File: src/rtl/cmp_search_pkg.sv
// Shared definitions for the comparator-driven search sequencer:
// FSM state encoding and design-wide constants.
`timescale 1ns/1ps
package cmp_search_pkg;

  localparam int WIDTH_DEFAULT = 8;
  localparam int SETTLE_MAX    = 15;

  typedef enum logic [1:0] {
    S_IDLE   = 2'd0,
    S_SETTLE = 2'd1,
    S_SAMPLE = 2'd2,
    S_DONE   = 2'd3
  } state_t;

endpackage

File: src/rtl/cmp_search_seq.sv
// Scans probe values 0..2^WIDTH-1 into an external 74x521 identity comparator
// until it reports equality; returns the matching value or a not-found flag.
`timescale 1ns/1ps
module cmp_search_seq
  import cmp_search_pkg::*;
#(
  parameter int WIDTH  = WIDTH_DEFAULT,
  parameter int SETTLE = 1
) (
  input  logic             clk,
  input  logic             rst,
  input  logic             start,
  input  logic             abort,
  input  logic             cmp_n,
  output logic [WIDTH-1:0] probe,
  output logic             en_n,
  output logic             busy,
  output logic             done,
  output logic             found,
  output logic [WIDTH-1:0] result
);

  localparam logic [3:0]       RELOAD = 4'(SETTLE - 1);
  localparam logic [WIDTH-1:0] LAST   = '1;

  state_t     state, state_nxt;
  logic [3:0] cnt;
  logic       last;
  logic       active_nxt;

  assign last       = (probe == LAST);
  assign active_nxt = (state_nxt == S_SETTLE) || (state_nxt == S_SAMPLE);

  // NOTE: every signal written here gets a default first so no latch is inferred.
  always_comb begin
    state_nxt = state;
    unique case (state)
      S_IDLE:   if (start) state_nxt = S_SETTLE;
      S_SETTLE: begin
        if (abort)           state_nxt = S_DONE;
        else if (cnt == '0)  state_nxt = S_SAMPLE;
      end
      S_SAMPLE: begin
        if (abort || !cmp_n || last) state_nxt = S_DONE;
        else                         state_nxt = S_SETTLE;
      end
      S_DONE:   state_nxt = S_IDLE;
      default:  state_nxt = S_IDLE;
    endcase
  end

  // NOTE: sequential state uses non-blocking assignments only, so every
  // register sees the pre-edge values of the others.
  always_ff @(posedge clk) begin
    if (rst) begin
      state  <= S_IDLE;
      cnt    <= '0;
      probe  <= '0;
      en_n   <= 1'b1;
      busy   <= 1'b0;
      done   <= 1'b0;
      found  <= 1'b0;
      result <= '0;
    end else begin
      state <= state_nxt;
      // Outputs follow the next state so they change on the same edge as the FSM.
      en_n  <= !active_nxt;
      busy  <= active_nxt;
      done  <= (state_nxt == S_DONE);

      unique case (state)
        S_IDLE: begin
          if (start) begin
            probe <= '0;
            cnt   <= RELOAD;
            found <= 1'b0;
          end
        end
        S_SETTLE: begin
          if (abort)           found <= 1'b0;
          else if (cnt != '0)  cnt   <= cnt - 4'd1;
        end
        S_SAMPLE: begin
          // Abort wins over a match seen in the same cycle.
          if (abort) begin
            found <= 1'b0;
          end else if (!cmp_n) begin
            result <= probe;
            found  <= 1'b1;
          end else if (last) begin
            found  <= 1'b0;
            result <= '0;
          end else begin
            probe <= probe + WIDTH'(1);
            cnt   <= RELOAD;
          end
        end
        default: ;
      endcase
    end
  end

endmodule

File: config.mk
export PLATFORM = ihp-sg13g2
export DESIGN_NAME = cmp_search_seq
export DESIGN_NICKNAME = d
export VERILOG_FILES = /design/src/rtl/cmp_search_pkg.sv /design/src/rtl/cmp_search_seq.sv
export SDC_FILE = /design/constraint.sdc
export NUM_CORES = 1
export LEC_CHECK = 0
export BUFFER_PORTS_ARGS = -buffer_cell sg13g2_buf_2
export CAP_MARGIN = 20
export CORE_MARGIN = 20
export CORE_UTILIZATION = 55
export CTS_CLUSTER_DIAMETER = 50
export DETAILED_ROUTE_END_ITERATION = 8
export PLACE_DENSITY = 0.81
export SETUP_SLACK_MARGIN = 0.3
export SKIP_LAST_GASP = 1
export SLEW_MARGIN = 20
export SYNTH_ARGS = -nofsm -noshare
export SYNTH_HDL_FRONTEND = slang
export SYNTH_SLANG_ARGS = --single-unit
export TNS_END_PERCENT = 100
File: constraint.sdc
create_clock -name clk -period 1.6 [get_ports clk]
set_input_delay 0.08 -clock clk [delete_from_list [all_inputs] [get_ports clk]]
set_output_delay 0.08 -clock clk [all_outputs]
set_load 0.02 [all_outputs]
Word-level counts from Yosys, hierarchy flattened
Index checks and enable logic that the tools add are counted.
{"block": "op_classes", "addsub": 2, "eq_ne": 16, "mux": 25, "bitwise_logic": 1, "reduce_logical": 14}
{"cell": "2-to-1 mux 8 bit", "n": 6}
{"cell": "2-to-1 mux 4 bit", "n": 6}
{"cell": "case mux 8 bit (2 select lines)", "n": 1}
{"cell": "inequality test 2 bit (second input constant)", "n": 7}
{"cell": "case mux 4 bit (3 select lines)", "n": 1}
{"cell": "adder 8 x 1 -> 8 bit (second input constant)", "n": 1}
{"cell": "== test 2 bit (second input constant)", "n": 4}
{"cell": "== test 8 bit (second input constant)", "n": 1}
{"cell": "2-to-1 mux 2 bit", "n": 4}
{"cell": "case mux 2 bit (4 select lines)", "n": 1}
{"cell": "AND reduction 7 bit", "n": 1}
{"cell": "2-to-1 mux 1 bit", "n": 5}
{"cell": "AND reduction 5 bit", "n": 1}
{"cell": "== test 2 x 1 -> 1 bit (second input constant)", "n": 2}
{"cell": "zero test 4 bit", "n": 1}
{"cell": "inequality test 4 bit (second input constant)", "n": 1}
{"cell": "AND reduction 4 bit", "n": 1}
{"cell": "nonzero test 4 bit", "n": 1}
{"cell": "subtractor 4 x 1 -> 4 bit (second input constant)", "n": 1}
{"cell": "logical OR 1 bit", "n": 3}
{"cell": "case mux 1 bit (3 select lines)", "n": 1}
{"cell": "AND reduction 3 bit", "n": 1}
{"cell": "nonzero test 3 bit", "n": 1}
{"cell": "zero test 1 bit", "n": 2}
{"cell": "other kinds (4)", "n": 4}
{"block": "totals", "register_bits": 26, "input_bits": 5, "out_inout_bits": 20}

Logic depth before layout (Yosys ltp)
Gate-level depths: netlist of run 1.
{"block": "depth", "depth_word": 8, "mapped_depth": 7}

Worst setup path after synthesis of run 1
Ideal clock, no wire load.
{"block": "synth_path", "kind": "register -> register", "start": "reg probe[5]", "end": "reg cnt[1]", "arrival_ns": 1.112, "slack_ns": 0.371, "stages_incl_launch_ff": 7, "n_path_buf": 1, "period_less_slack_ns": 1.229, "cell_sequence": "dfrbpq_1 > nand4_1 > or2_1 > a221oi_1 > buf_4 > and2_2 > a21o_1"}
{"block": "synth_between", "elab_chain_cells": 3}
{"item": "start: declaration", "line_no": "cmp_search_seq.sv:15", "rtl": "output logic [WIDTH-1:0] probe,"}
{"item": "start signal: assignment", "line_no": "cmp_search_seq.sv:94", "rtl": "probe <= probe + WIDTH'(1);"}
{"item": "== test 8 bit", "line_no": "cmp_search_seq.sv:31", "rtl": "assign last = (probe == LAST);"}
{"item": "inequality test 2 bit (no source line)"}
{"item": "AND reduction 7 bit (no source line)"}
{"item": "end signal: assignment", "line_no": "cmp_search_seq.sv:81", "rtl": "else if (cnt != '0) cnt <= cnt - 4'd1;"}
{"item": "end: declaration", "line_no": "cmp_search_seq.sv:27", "rtl": "logic [3:0] cnt;"}
No other way between the ends.
A chain may end at the register's enable or synchronous reset.

Worst setup path in the final report of run 1
{"block": "layout_path", "start": "reg probe[2]", "end": "reg cnt[1]"}
The elaborated chain is that of the path after synthesis.

==> results of run 1 <==
-- power groups by stage --
stage,Combinational [mW],Clock [mW],Sequential (mW)
2_1_floorplan,0.0490,0,0.910
3_3_place_gp,0.0697,0,0.906
3_5_place_dp,0.0703,0,0.906
4_1_cts,0.0712,0.210,0.886
5_1_grt,0.0840,0.235,0.885
6_report,0.0749,0.203,0.887
-- cell type report --
| type | instances | area, sq um |
|---|---|---|
| fillers | 193 | 1100 |
| tie cells | 26 | 189 |
| repair buffers | 31 | 270 |
| clock inverters | 2 | 10.9 |
| multi-input cells | 101 | 989 |
| inverters | 7 | 38.1 |
| flip-flops and latches | 26 | 1280 |
| clock buffers | 5 | 45.4 |
-- worst max-delay path by stage --
stage	from	to	slack, ns	cells past startpoint
floorplan	probe[5]	cnt[1]	0.37	6
global placement	probe[5]	probe[1]	0.35	6
detailed placement	probe[5]	probe[2]	0.29	6
CTS	state[1]	result[3]	0.31	5
global route	probe[7]	cnt[1]	0.32	6
finish	probe[2]	cnt[1]	0.37	6
-- per-layer routing --
metal / GRT usage (%) / up-vias / routed length, um
Metal1: - / 590 / -
Metal2: 14.5 / 492 / 2070
Metal3: 8.17 / 41 / 1780
Metal4: 0.360 / 0 / 211
Metal5: 0 / - / 0
-- cell usage in the layout, fill, tap and decap left out, drive strengths merged --
cell	count
tiehi	26
dfrbpq	26
o21ai	15
or2	3
nor2b	4
nor4	2
and4	1
nand3	1
nand3b	1
and3	1
buf	36
mux2	2
inv	9
a22oi	2
nor2	13
nand2b	2
a221oi	2
a21o	11
nand4	3
nor3	4
and2	14
nand2	9
a21oi	11
-- through the flow --
stage               setup WS, ns  area, sq um  cells  hold slack (ns)
global route               0.318         2820    198           0.0754
global placement           0.347         2730    188            0.274
finish                     0.365         2820    198           0.0878
floorplan                  0.371         2520    163            0.243
CTS                        0.309         2790    196           0.0763
detailed placement         0.289         2730    188            0.280
-- worst max-delay path: cells and delay by family (launching register included) --
| kind | cells | cell delay, ns |
|---|---|---|
| simple gates | 3 | 0.46 |
| compound gates | 2 | 0.29 |
| buf+inv | 1 | 0.12 |
| flops | 1 | 0.25 |
-- registers in the layout (all words and copies together), names as in the netlist --
name	flops
state	2
result	8
en_n	1
cnt	4
probe	8
found	1
busy	1
done	1
-- what timing repair did --
item	4_1_cts	5_1_grt
setup buffers	1	2
cloned	0	0
resized for setup	1	5
hold endpoints to repair	0	0
pin swaps	1	2
setup endpoints to repair	7	16
-- kinds of logic after synthesis --
group           Yosys count
simple gates             58
compound gates           41
buf+inv                  10
mux                       2
flops                    26
other cells               1
==> out/metrics.cfg, run 1 <==
[clocking]
insertion_delay_ns=0.21
max-clock-path-buffers=2
cts-buffers-inserted=5
postCtsHoldBufs=0
cts-root-buf=buf_2
cts_tree=done
htree_levels=2
clk_pin_slew_ns=0.09
numClockSinks=26

[logic_synthesis]
synth_area_sq_um=2340
yosysUniqueCellTypes=27
ys_seq_elements=26
ys_top_cells_by_area=dfrbpq_1 (55%), a21o_1 (6.0%), o21ai_1 (5.8%)
synth_xor_area_share_pct=0
synth_commonest_cells=dfrbpq_1 (26), o21ai_1 (15), and2_1 (13), nor2_1 (13)
synthSimpleGateAreaFrac_pct=22.1
synth_mux_area_share_pct=1.63
ys.flop_type=dfrbpq_1
synth_seq_area_share_pct=54.5
yosysMostFrequentCell=dfrbpq_1
avgSynthCellArea_sq_um=16.9
netlist_instances=138
synth_top_area_share_pct=54.5
post-synth-top-area-cell=dfrbpq_1
synth_comb_area_leader=simple AND/OR/NAND/NOR gates
yosys_warnings=1
synth-compound-area-share_pct=18.2

[global_routing]
grt_max_degree=9
gr-usage-all-layers_pct=5.52
grt_pass1_wl_mm=6.67
grt_pass1_vias=1124
grt-ovfl-total=0
antenna_found_initial=0

[floorplan]
fp-row-count=16
initial_utilization_pct=59.6
io-pin-count=25
taps=0
die_h_um=105
core_area_sq_um=3920
dieArea_sq_um=11100
dieWidth_um=105

[sta]
fin_setup_tns_ns=0
maxSlewViolCount=0
max_freq_ghz=0.810
clock_skew_ns=0.0161
rsz0062_at_grt=false
period_share_pct=77.2
post-route-min-period_ns=1.23
hold_viol_final=0
tightest_slew_ns=0.306
drv_fanout=0
setup_violations=0
relSlewSlack_pct=87.8

[power_and_ir_drop]
p_per_area_nw_per_um2=413
clock_power_share_pct=17.4
p_leak_nw=80.5
intPower_mw=0.975
comb_power_share_pct=6.4
power.share.sequential_pct=76.2
power.total_mw=1.16
swShare_pct=16.3
peakVddDrop_v=0.00739
p_switching_mw=0.189

[worst_setup_path]
r2r_start=probe[2]
path_cells=nand4_1 -> or2_1 -> a221oi_1 -> buf_1 -> and2_2 -> a21o_1
r2r_setup_slack_ns=0.37
arrival_ns=1.34
crit_path_end_kind=flip-flop
startpoint_type=flip-flop
worst_r2r_endpoint=cnt[1]
critPathMaxStageDelay_ns=0.25
cpMaxStageDelayCell=dfrbpq_2
reg2reg_depth=6
cp.required_ns=1.70
worstSetupPathType=reg2reg
critPathMaxFanout=7

[min_path]
holdPathStages=3
hold-path-endpoint=probe[1]
hold_start=rst
min_path_type=in2reg

[routing]
drtIter0Drc=90
drc=0
via_per_inst=5.67
detail-route-antenna-nets=0
drtPass1Iterations=4
finalWirelength_mm=4.06
num_vias=1123
post_drt_wl_per_cell_um=20.5

[flow_run]
maxCapViolations=0

[finish]
final_util_pct=72.0
antenna_cells=0
area_delta_synth_final_pct=20.7
final_layout_size_suffix_gt1_share_pct=19.2
layout.nets=203

[outcome]
outcome=finished clean

[placement]
hpwl_mm=3.18
port_buffers=24
gp_congestion=0.487

(Power assumes the default switching activity.)
==> inputs of run 2 (changes only) <==
--- a/config.mk
+++ b/config.mk
@@ -5,13 +5,14 @@
 export SDC_FILE = /design/constraint.sdc
 export NUM_CORES = 1
 export LEC_CHECK = 0
+export ABC_AREA = 1
 export BUFFER_PORTS_ARGS = -buffer_cell sg13g2_buf_2
 export CAP_MARGIN = 20
 export CORE_MARGIN = 20
-export CORE_UTILIZATION = 55
+export CORE_UTILIZATION = 49
 export CTS_CLUSTER_DIAMETER = 50
 export DETAILED_ROUTE_END_ITERATION = 8
-export PLACE_DENSITY = 0.81
+export PLACE_DENSITY = 0.76
 export SETUP_SLACK_MARGIN = 0.3
 export SKIP_LAST_GASP = 1
 export SLEW_MARGIN = 20
==> constraint.sdc (replaced) <==
create_clock -name clk -period 1.1 [get_ports clk]
set_input_delay 0.055 -clock clk [delete_from_list [all_inputs] [get_ports clk]]
set_output_delay 0.055 -clock clk [all_outputs]
set_load 0.02 [all_outputs]
==> out/metrics.cfg, run 2 <==
[outcome]
outcome=finished with violations
violations=negative setup slack

[sta]
period_share_pct=103  ; +26 points
clock_skew_ns=0.00775  ; -0.00835 ns
setup_violations=12  ; +12
hold_viol_final=0  ; unchanged
fin_ws_ns=-0.0294  ; -0.395 ns
maxSlewViolCount=0  ; unchanged
max_freq_ghz=0.885  ; +9.3%
relSlewSlack_pct=92.7  ; +4.8 points
drv_fanout=0  ; unchanged
post-route-min-period_ns=1.13  ; -0.105 ns
rsz0062_at_grt=true
tightest_slew_ns=0.184  ; -0.121 ns
fin_setup_tns_ns=-0.153  ; -0.153 ns
timing.hold.ws_ns=0.0978  ; +0.00997 ns

[floorplan]
core_area_sq_um=4380  ; +12%
taps=0  ; unchanged
die_h_um=108  ; +3.1%
dieWidth_um=108  ; +3.1%
io-pin-count=25  ; unchanged
dieArea_sq_um=11800  ; +6.4%
fp-row-count=17  ; +1
initial_utilization_pct=52.5  ; -7.1 points

[worst_setup_path]
path_cells=nand3_1 -> nor3_2 -> nand4_1 -> nand3_1 -> nand2_2 -> nand2_2 -> buf_2 -> a21oi_2 -> nor3_2
crit_path_end_kind=flip-flop
worst_r2r_endpoint=probe[1]
arrival_ns=1.21  ; -0.13 ns
startpoint_type=flip-flop
r2r_setup_slack_ns=-0.03  ; -0.39 ns
worstPathBufferInverterCount=1  ; unchanged
reg2reg_depth=9  ; +3
crit_family=simple AND/OR/NAND/NOR gates
worstSetupPathType=reg2reg
cpMaxStageDelayCell=dfrbpq_2
critPathMaxStageDelay_ns=0.20  ; -0.05 ns
cp.required_ns=1.18  ; -0.52 ns
r2r_start=probe[0]
critPathMaxFanout=6  ; -1

[finish]
area_delta_synth_final_pct=35.5
final_cells=237  ; +20%
layout.nets=241  ; +19%
reg.largest.list=probe x8, result x8, cnt x4
final_layout_size_suffix_gt1_share_pct=27.8  ; +8.7 points
antenna_cells=0  ; unchanged
final_common_cell=buf_2
final_util_pct=71.1  ; -0.86 points
mostFrequentLayoutCells=buf_2 (36), buf_1 (27), tiehi (26), nor2_1 (23), dfrbpq_1 (21)

[clocking]
clk_pin_slew_ns=0.08  ; about the same
cts-buffers-inserted=5  ; unchanged
max-clock-path-buffers=2  ; unchanged
htree_levels=2  ; unchanged
numClockSinks=26  ; unchanged
cts_tree=done
cts-root-buf=buf_2
insertion_delay_ns=0.21  ; about the same

[global_routing]
grt_pass1_wl_mm=7.78  ; +17%
grt_pass1_vias=1289  ; +15%
antenna_found_initial=0  ; unchanged
grt-ovfl-total=0  ; unchanged
gr-usage-all-layers_pct=5.79  ; +0.28 points
grt_max_degree=9  ; unchanged

[logic_synthesis]
avgSynthCellArea_sq_um=15.6  ; -7.7%
synth_area_sq_um=2300  ; -1.6%
yosys_warnings=1  ; unchanged
synth_commonest_cells=nor2_1 (29), dfrbpq_1 (26), a21oi_1 (18)
synth_top_area_share_pct=55.4  ; +0.91 points
ys_seq_elements=26  ; unchanged
yosysUniqueCellTypes=20  ; -26%
ys.flop_type=dfrbpq_1
synth_seq_area_share_pct=55.4  ; +0.91 points
ys_top_cells_by_area=dfrbpq_1 (55%), nor2_1 (9.2%), a21oi_1 (7.1%)
yosysMostFrequentCell=nor2_1
post-synth-top-area-cell=dfrbpq_1
netlist_instances=147  ; +6.5%

[routing]
drtIter0Drc=47  ; -48%
post_drt_wl_per_cell_um=19.8  ; -3.7%
drtPass1Iterations=4  ; unchanged
num_vias=1249  ; +11%
via_per_inst=5.27  ; -7.1%
detail-route-antenna-nets=0  ; unchanged
finalWirelength_mm=4.68  ; +15%
drc=0  ; unchanged

[power_and_ir_drop]
intPower_mw=1.57  ; +61%
clock_power_share_pct=15.1  ; -2.3 points
p_per_area_nw_per_um2=642  ; +56%
peakVddDrop_v=0.00439  ; -41%
comb_power_share_pct=17.4  ; +11 points
power.share.sequential_pct=67.4  ; -8.8 points
p_switching_mw=0.433  ; +130%
swShare_pct=21.6  ; +5.4 points
p_leak_nw=92.0  ; +14%

[min_path]
hold-path-endpoint=found
hold_start=cmp_n
min_path_type=in2reg
holdPathStages=4  ; +1

[placement]
hpwl_mm=3.48  ; +9.6%
dp_cells=214  ; +14%
gp_congestion=0.501  ; +2.9%
port_buffers=24  ; unchanged
post-place-ws_ns=-0.0233  ; -0.312 ns

[flow_run]
maxCapViolations=0  ; unchanged

[run 2: cell types whose count changed after synthesis, sizes merged, moves of 3 or more]
cell   change
a21o      -11
a21oi      +7
a22oi      +6
and2      -14
inv       +11
nand2      +5
nand3      +5
nand4      +4
nor2      +16
o21ai      -8
or2        -3
xnor2      +3
[run 2: timing repair]
action                     4_1_cts  5_1_grt
setup buffers                    9        5
pin swaps                        9        2
hold buffers                     1        0
resized for setup               14        7
setup endpoints to repair       26       26
hold endpoints to repair         2        0
[run 2: tightest hold or removal path, stage by stage]
cell	delay (ns)
buf_2	0.08
nor3_2	0.05
inv_1	0.03
a21oi_1	0.05
[run 2: layer usage]
layer / global-route usage (%) / vias up / wire, um
Metal3: 8.42 / 24 / 1900
Metal5: 0 / - / 0
Metal2: 15.7 / 554 / 2690
Metal4: 0 / 0 / 99
Metal1: - / 671 / -
[run 2: power by group through the flow]
stage,registers [mW],clock network [mW],logic [mW]
floorplan,1.40,0,0.154
global placement,1.37,0,0.270
detailed placement,1.38,0,0.280
CTS,1.35,0.316,0.321
global route,1.35,0.350,0.383
finish,1.35,0.303,0.349
[run 2: per-stage QoR]
step / power, mW / area [sq um]
after floorplan: 1.55 / 2490
after global placement: 1.64 / 2840
after detailed placement: 1.66 / 2840
after CTS: 1.98 / 3040
after global routing: 2.08 / 3120
final: 2.00 / 3120
[run 2: worst max path at each step]
stage | from | to | slack [ns] | depth (start not counted)
floorplan | probe[0] | probe[0] | -0.15 | 9
global placement | probe[0] | probe[5] | 0.02 | 9
detailed placement | probe[1] | cnt[2] | -0.02 | 9
CTS | probe[1] | probe[3] | -0.03 | 9
global route | probe[2] | probe[1] | -0.13 | 9
finish | probe[0] | probe[1] | -0.03 | 9
[run 2: final cells by class]
cell class | count | area, sq um
sequential | 26 | 1280
fill | 216 | 1260
multi-input combinational | 100 | 973
timing repair buffer | 59 | 501
tie | 26 | 189
inverter | 18 | 107
clock buffer | 6 | 52.6
clock inverter | 2 | 10.9
[run 2: cells by family (layout without fill, tap and decap cells)]
| group | after synthesis | in the layout | synth area share, % |
|---|---|---|---|
| AND/OR/NAND/NOR | 64 | 64 | 23.5 |
| AO/OA/AOI/OAI | 33 | 33 | 13.6 |
| flip-flops | 26 | 26 | 55.4 |
| buffers and inverters | 20 | 85 | 5.21 |
| XOR/XNOR | 3 | 3 | 1.89 |
| other | 1 | 26 | 0.316 |
==> inputs of run 3 (changes only) <==
--- a/config.mk
+++ b/config.mk
@@ -13,6 +13,7 @@
 export CTS_CLUSTER_DIAMETER = 50
 export DETAILED_ROUTE_END_ITERATION = 8
 export PLACE_DENSITY = 0.76
+export REMOVE_ABC_BUFFERS = 1
 export SETUP_SLACK_MARGIN = 0.3
 export SKIP_LAST_GASP = 1
 export SLEW_MARGIN = 20
==> out/metrics.cfg, run 3 (synthesized netlist as in run 2, its figures left out) <==
[clocking]
max-clock-path-buffers=2  ; unchanged
cts-root-buf=buf_2
cts-buffers-inserted=5  ; unchanged
numClockSinks=26  ; unchanged
insertion_delay_ns=0.21  ; about the same
htree_levels=2  ; unchanged
clk_pin_slew_ns=0.07  ; about the same
cts_tree=done

[worst_setup_path]
cp.required_ns=1.18  ; about the same
startpoint_type=flip-flop
crit_path_end_kind=flip-flop
cpMaxStageDelayCell=dfrbpq_1
path_cells=nand3_1 -> nor3_2 -> nand4_1 -> nand3_1 -> nand2_2 -> nand2_2 -> buf_2 -> a21oi_1 -> nor3_2
critPathMaxFanout=7  ; +1
critPathMaxStageDelay_ns=0.20  ; about the same
worstSetupPathType=reg2reg
r2r_setup_slack_ns=-0.11  ; -0.08 ns
r2r_start=probe[0]
arrival_ns=1.29  ; +0.08 ns
startpoint=probe[0]

[sta]
clock_skew_ns=0.00743  ; -0.000321 ns
drv_fanout=0  ; unchanged
hold_viol_final=1  ; +1
rsz0062_at_grt=true
fin_ws_ns=-0.111  ; -0.0813 ns
max_freq_ghz=0.826  ; -6.7%
tightest_slew_ns=0.298  ; +0.114 ns
setup_violations=24  ; +12
maxSlewViolCount=0  ; unchanged
relSlewSlack_pct=88.1  ; -4.5 points
fin_setup_tns_ns=-1.86  ; -1.71 ns
period_share_pct=110  ; +7.4 points
timing.hold.ws_ns=-0.00824  ; -0.106 ns
post-route-min-period_ns=1.21  ; +0.0813 ns

[finish]
design_area_sq_um=3130  ; +0.52%
reg.largest.list=probe x8, result x8, cnt x4
layout.nets=239  ; -0.83%
mostFrequentLayoutCells=buf_2 (33), nor2_1 (26), tiehi (26), buf_1 (25), dfrbpq_1 (24)
antenna_cells=0  ; unchanged
final_layout_size_suffix_gt1_share_pct=26.9  ; -0.93 points
final_common_cell=buf_2
area_delta_synth_final_pct=36.2

[power_and_ir_drop]
swShare_pct=21.9  ; +0.23 points
intPower_mw=1.56  ; -0.56%
power.share.sequential_pct=67.5  ; about the same
comb_power_share_pct=18.0  ; +0.6 points
p_per_area_nw_per_um2=637  ; -0.79%
peakVddDrop_v=0.00592  ; +35%
p_switching_mw=0.436  ; +0.78%
clock_power_share_pct=14.6  ; -0.5 points
p_leak_nw=95.9  ; +4.2%

[placement]
gp_congestion=0.501  ; about the same
hpwl_mm=3.46  ; -0.56%
place_area_sq_um=2830  ; -0.51%
port_buffers=24  ; unchanged

[min_path]
hold_start=rst
min_path_type=in2reg

[floorplan]
io-pin-count=25  ; unchanged
initial_utilization_pct=52.5  ; unchanged
dieArea_sq_um=11800  ; unchanged
die_h_um=108  ; unchanged
core_area_sq_um=4380  ; unchanged
taps=0  ; unchanged
fp-row-count=17  ; unchanged
dieWidth_um=108  ; unchanged

[routing]
metal3WireLength_mm=1.97  ; +4.0%
finalWirelength_mm=4.80  ; +2.6%
drc=0  ; unchanged
post_drt_wl_per_cell_um=20.5  ; +3.9%
detail-route-antenna-nets=0  ; unchanged
num_vias=1305  ; +4.5%
drtPass1Iterations=4  ; unchanged
wl_metal2_mm=2.56  ; -4.7%
via_per_inst=5.58  ; +5.8%
dr_wl_metal4_um=269  ; +170%
drtIter0Drc=116  ; +150%

[global_routing]
grt-ovfl-total=0  ; unchanged
grt_max_degree=9  ; unchanged
grt_pass1_wl_mm=7.73  ; -0.75%
antenna_found_initial=0  ; unchanged
gr-usage-all-layers_pct=5.84  ; +0.043 points
grt_pass1_vias=1289  ; unchanged

[outcome]
violations=negative hold slack, negative setup slack
outcome=finished with violations

[flow_run]
maxCapViolations=0  ; unchanged

## run 3: cell types whose count changed in the layout (fill, tap and decap cells not counted), sizes merged
cell  delta
buf      -3
## run 3: final cells by class
type                    count  area (sq um)
clock buffers               5          45.4
clock inverters             2          10.9
fillers                   207          1250
inverters                  18           109
multi-input cells         100           978
flip-flops and latches     26          1280
tie cells                  26           189
repair buffers             57           523
## run 3: power by group through the flow
stage	Combinational (mW)	Clock [mW]	Sequential (mW)
floorplan	0.148	0	1.40
global placement	0.264	0	1.37
detailed placement	0.276	0	1.37
CTS	0.334	0.296	1.35
global route	0.394	0.330	1.34
finish	0.358	0.291	1.35
## run 3: critical path: cells and delay by family (launching register included)
family | cells | cell delay [ns]
flip-flops | 1 | 0.20
AO/OA/AOI/OAI | 1 | 0.04
AND/OR/NAND/NOR | 7 | 0.71
buffers and inverters | 1 | 0.12
## run 3: per-stage QoR
step                      std cells  power [mW]  setup slack (ns)  util (%)
after CTS                       231        1.98           -0.0549      70.2
after global placement          213        1.64           -0.0158      64.6
after global routing            234        2.07            -0.203      71.5
final                           234        1.99            -0.111      71.5
after detailed placement        213        1.65           -0.0872      64.6
after floorplan                 170        1.55            -0.209         -
## run 3: repair_timing
action	in CTS	in global routing
setup buffers	11	2
pin swaps	18	10
endpoints found under the hold margin	0	4
hold buffers	0	1
endpoints found under the setup margin	26	26
gates resized for setup	23	5
## run 3: per-layer routing
layer	vias to the layer above	global-route usage, %	part of all wire, %
Metal1	663	-	-
Metal3	54	8.63	41
Metal4	0	0	5.6
Metal5	-	0	0
Metal2	588	15.7	53
## run 3: final timing paths
check	endpoint	cells past startpoint
setup reg to reg	probe[1]	9
setup / recovery	probe[1]	9
hold / removal	result[4]	2
hold reg to reg	cnt[2]	2
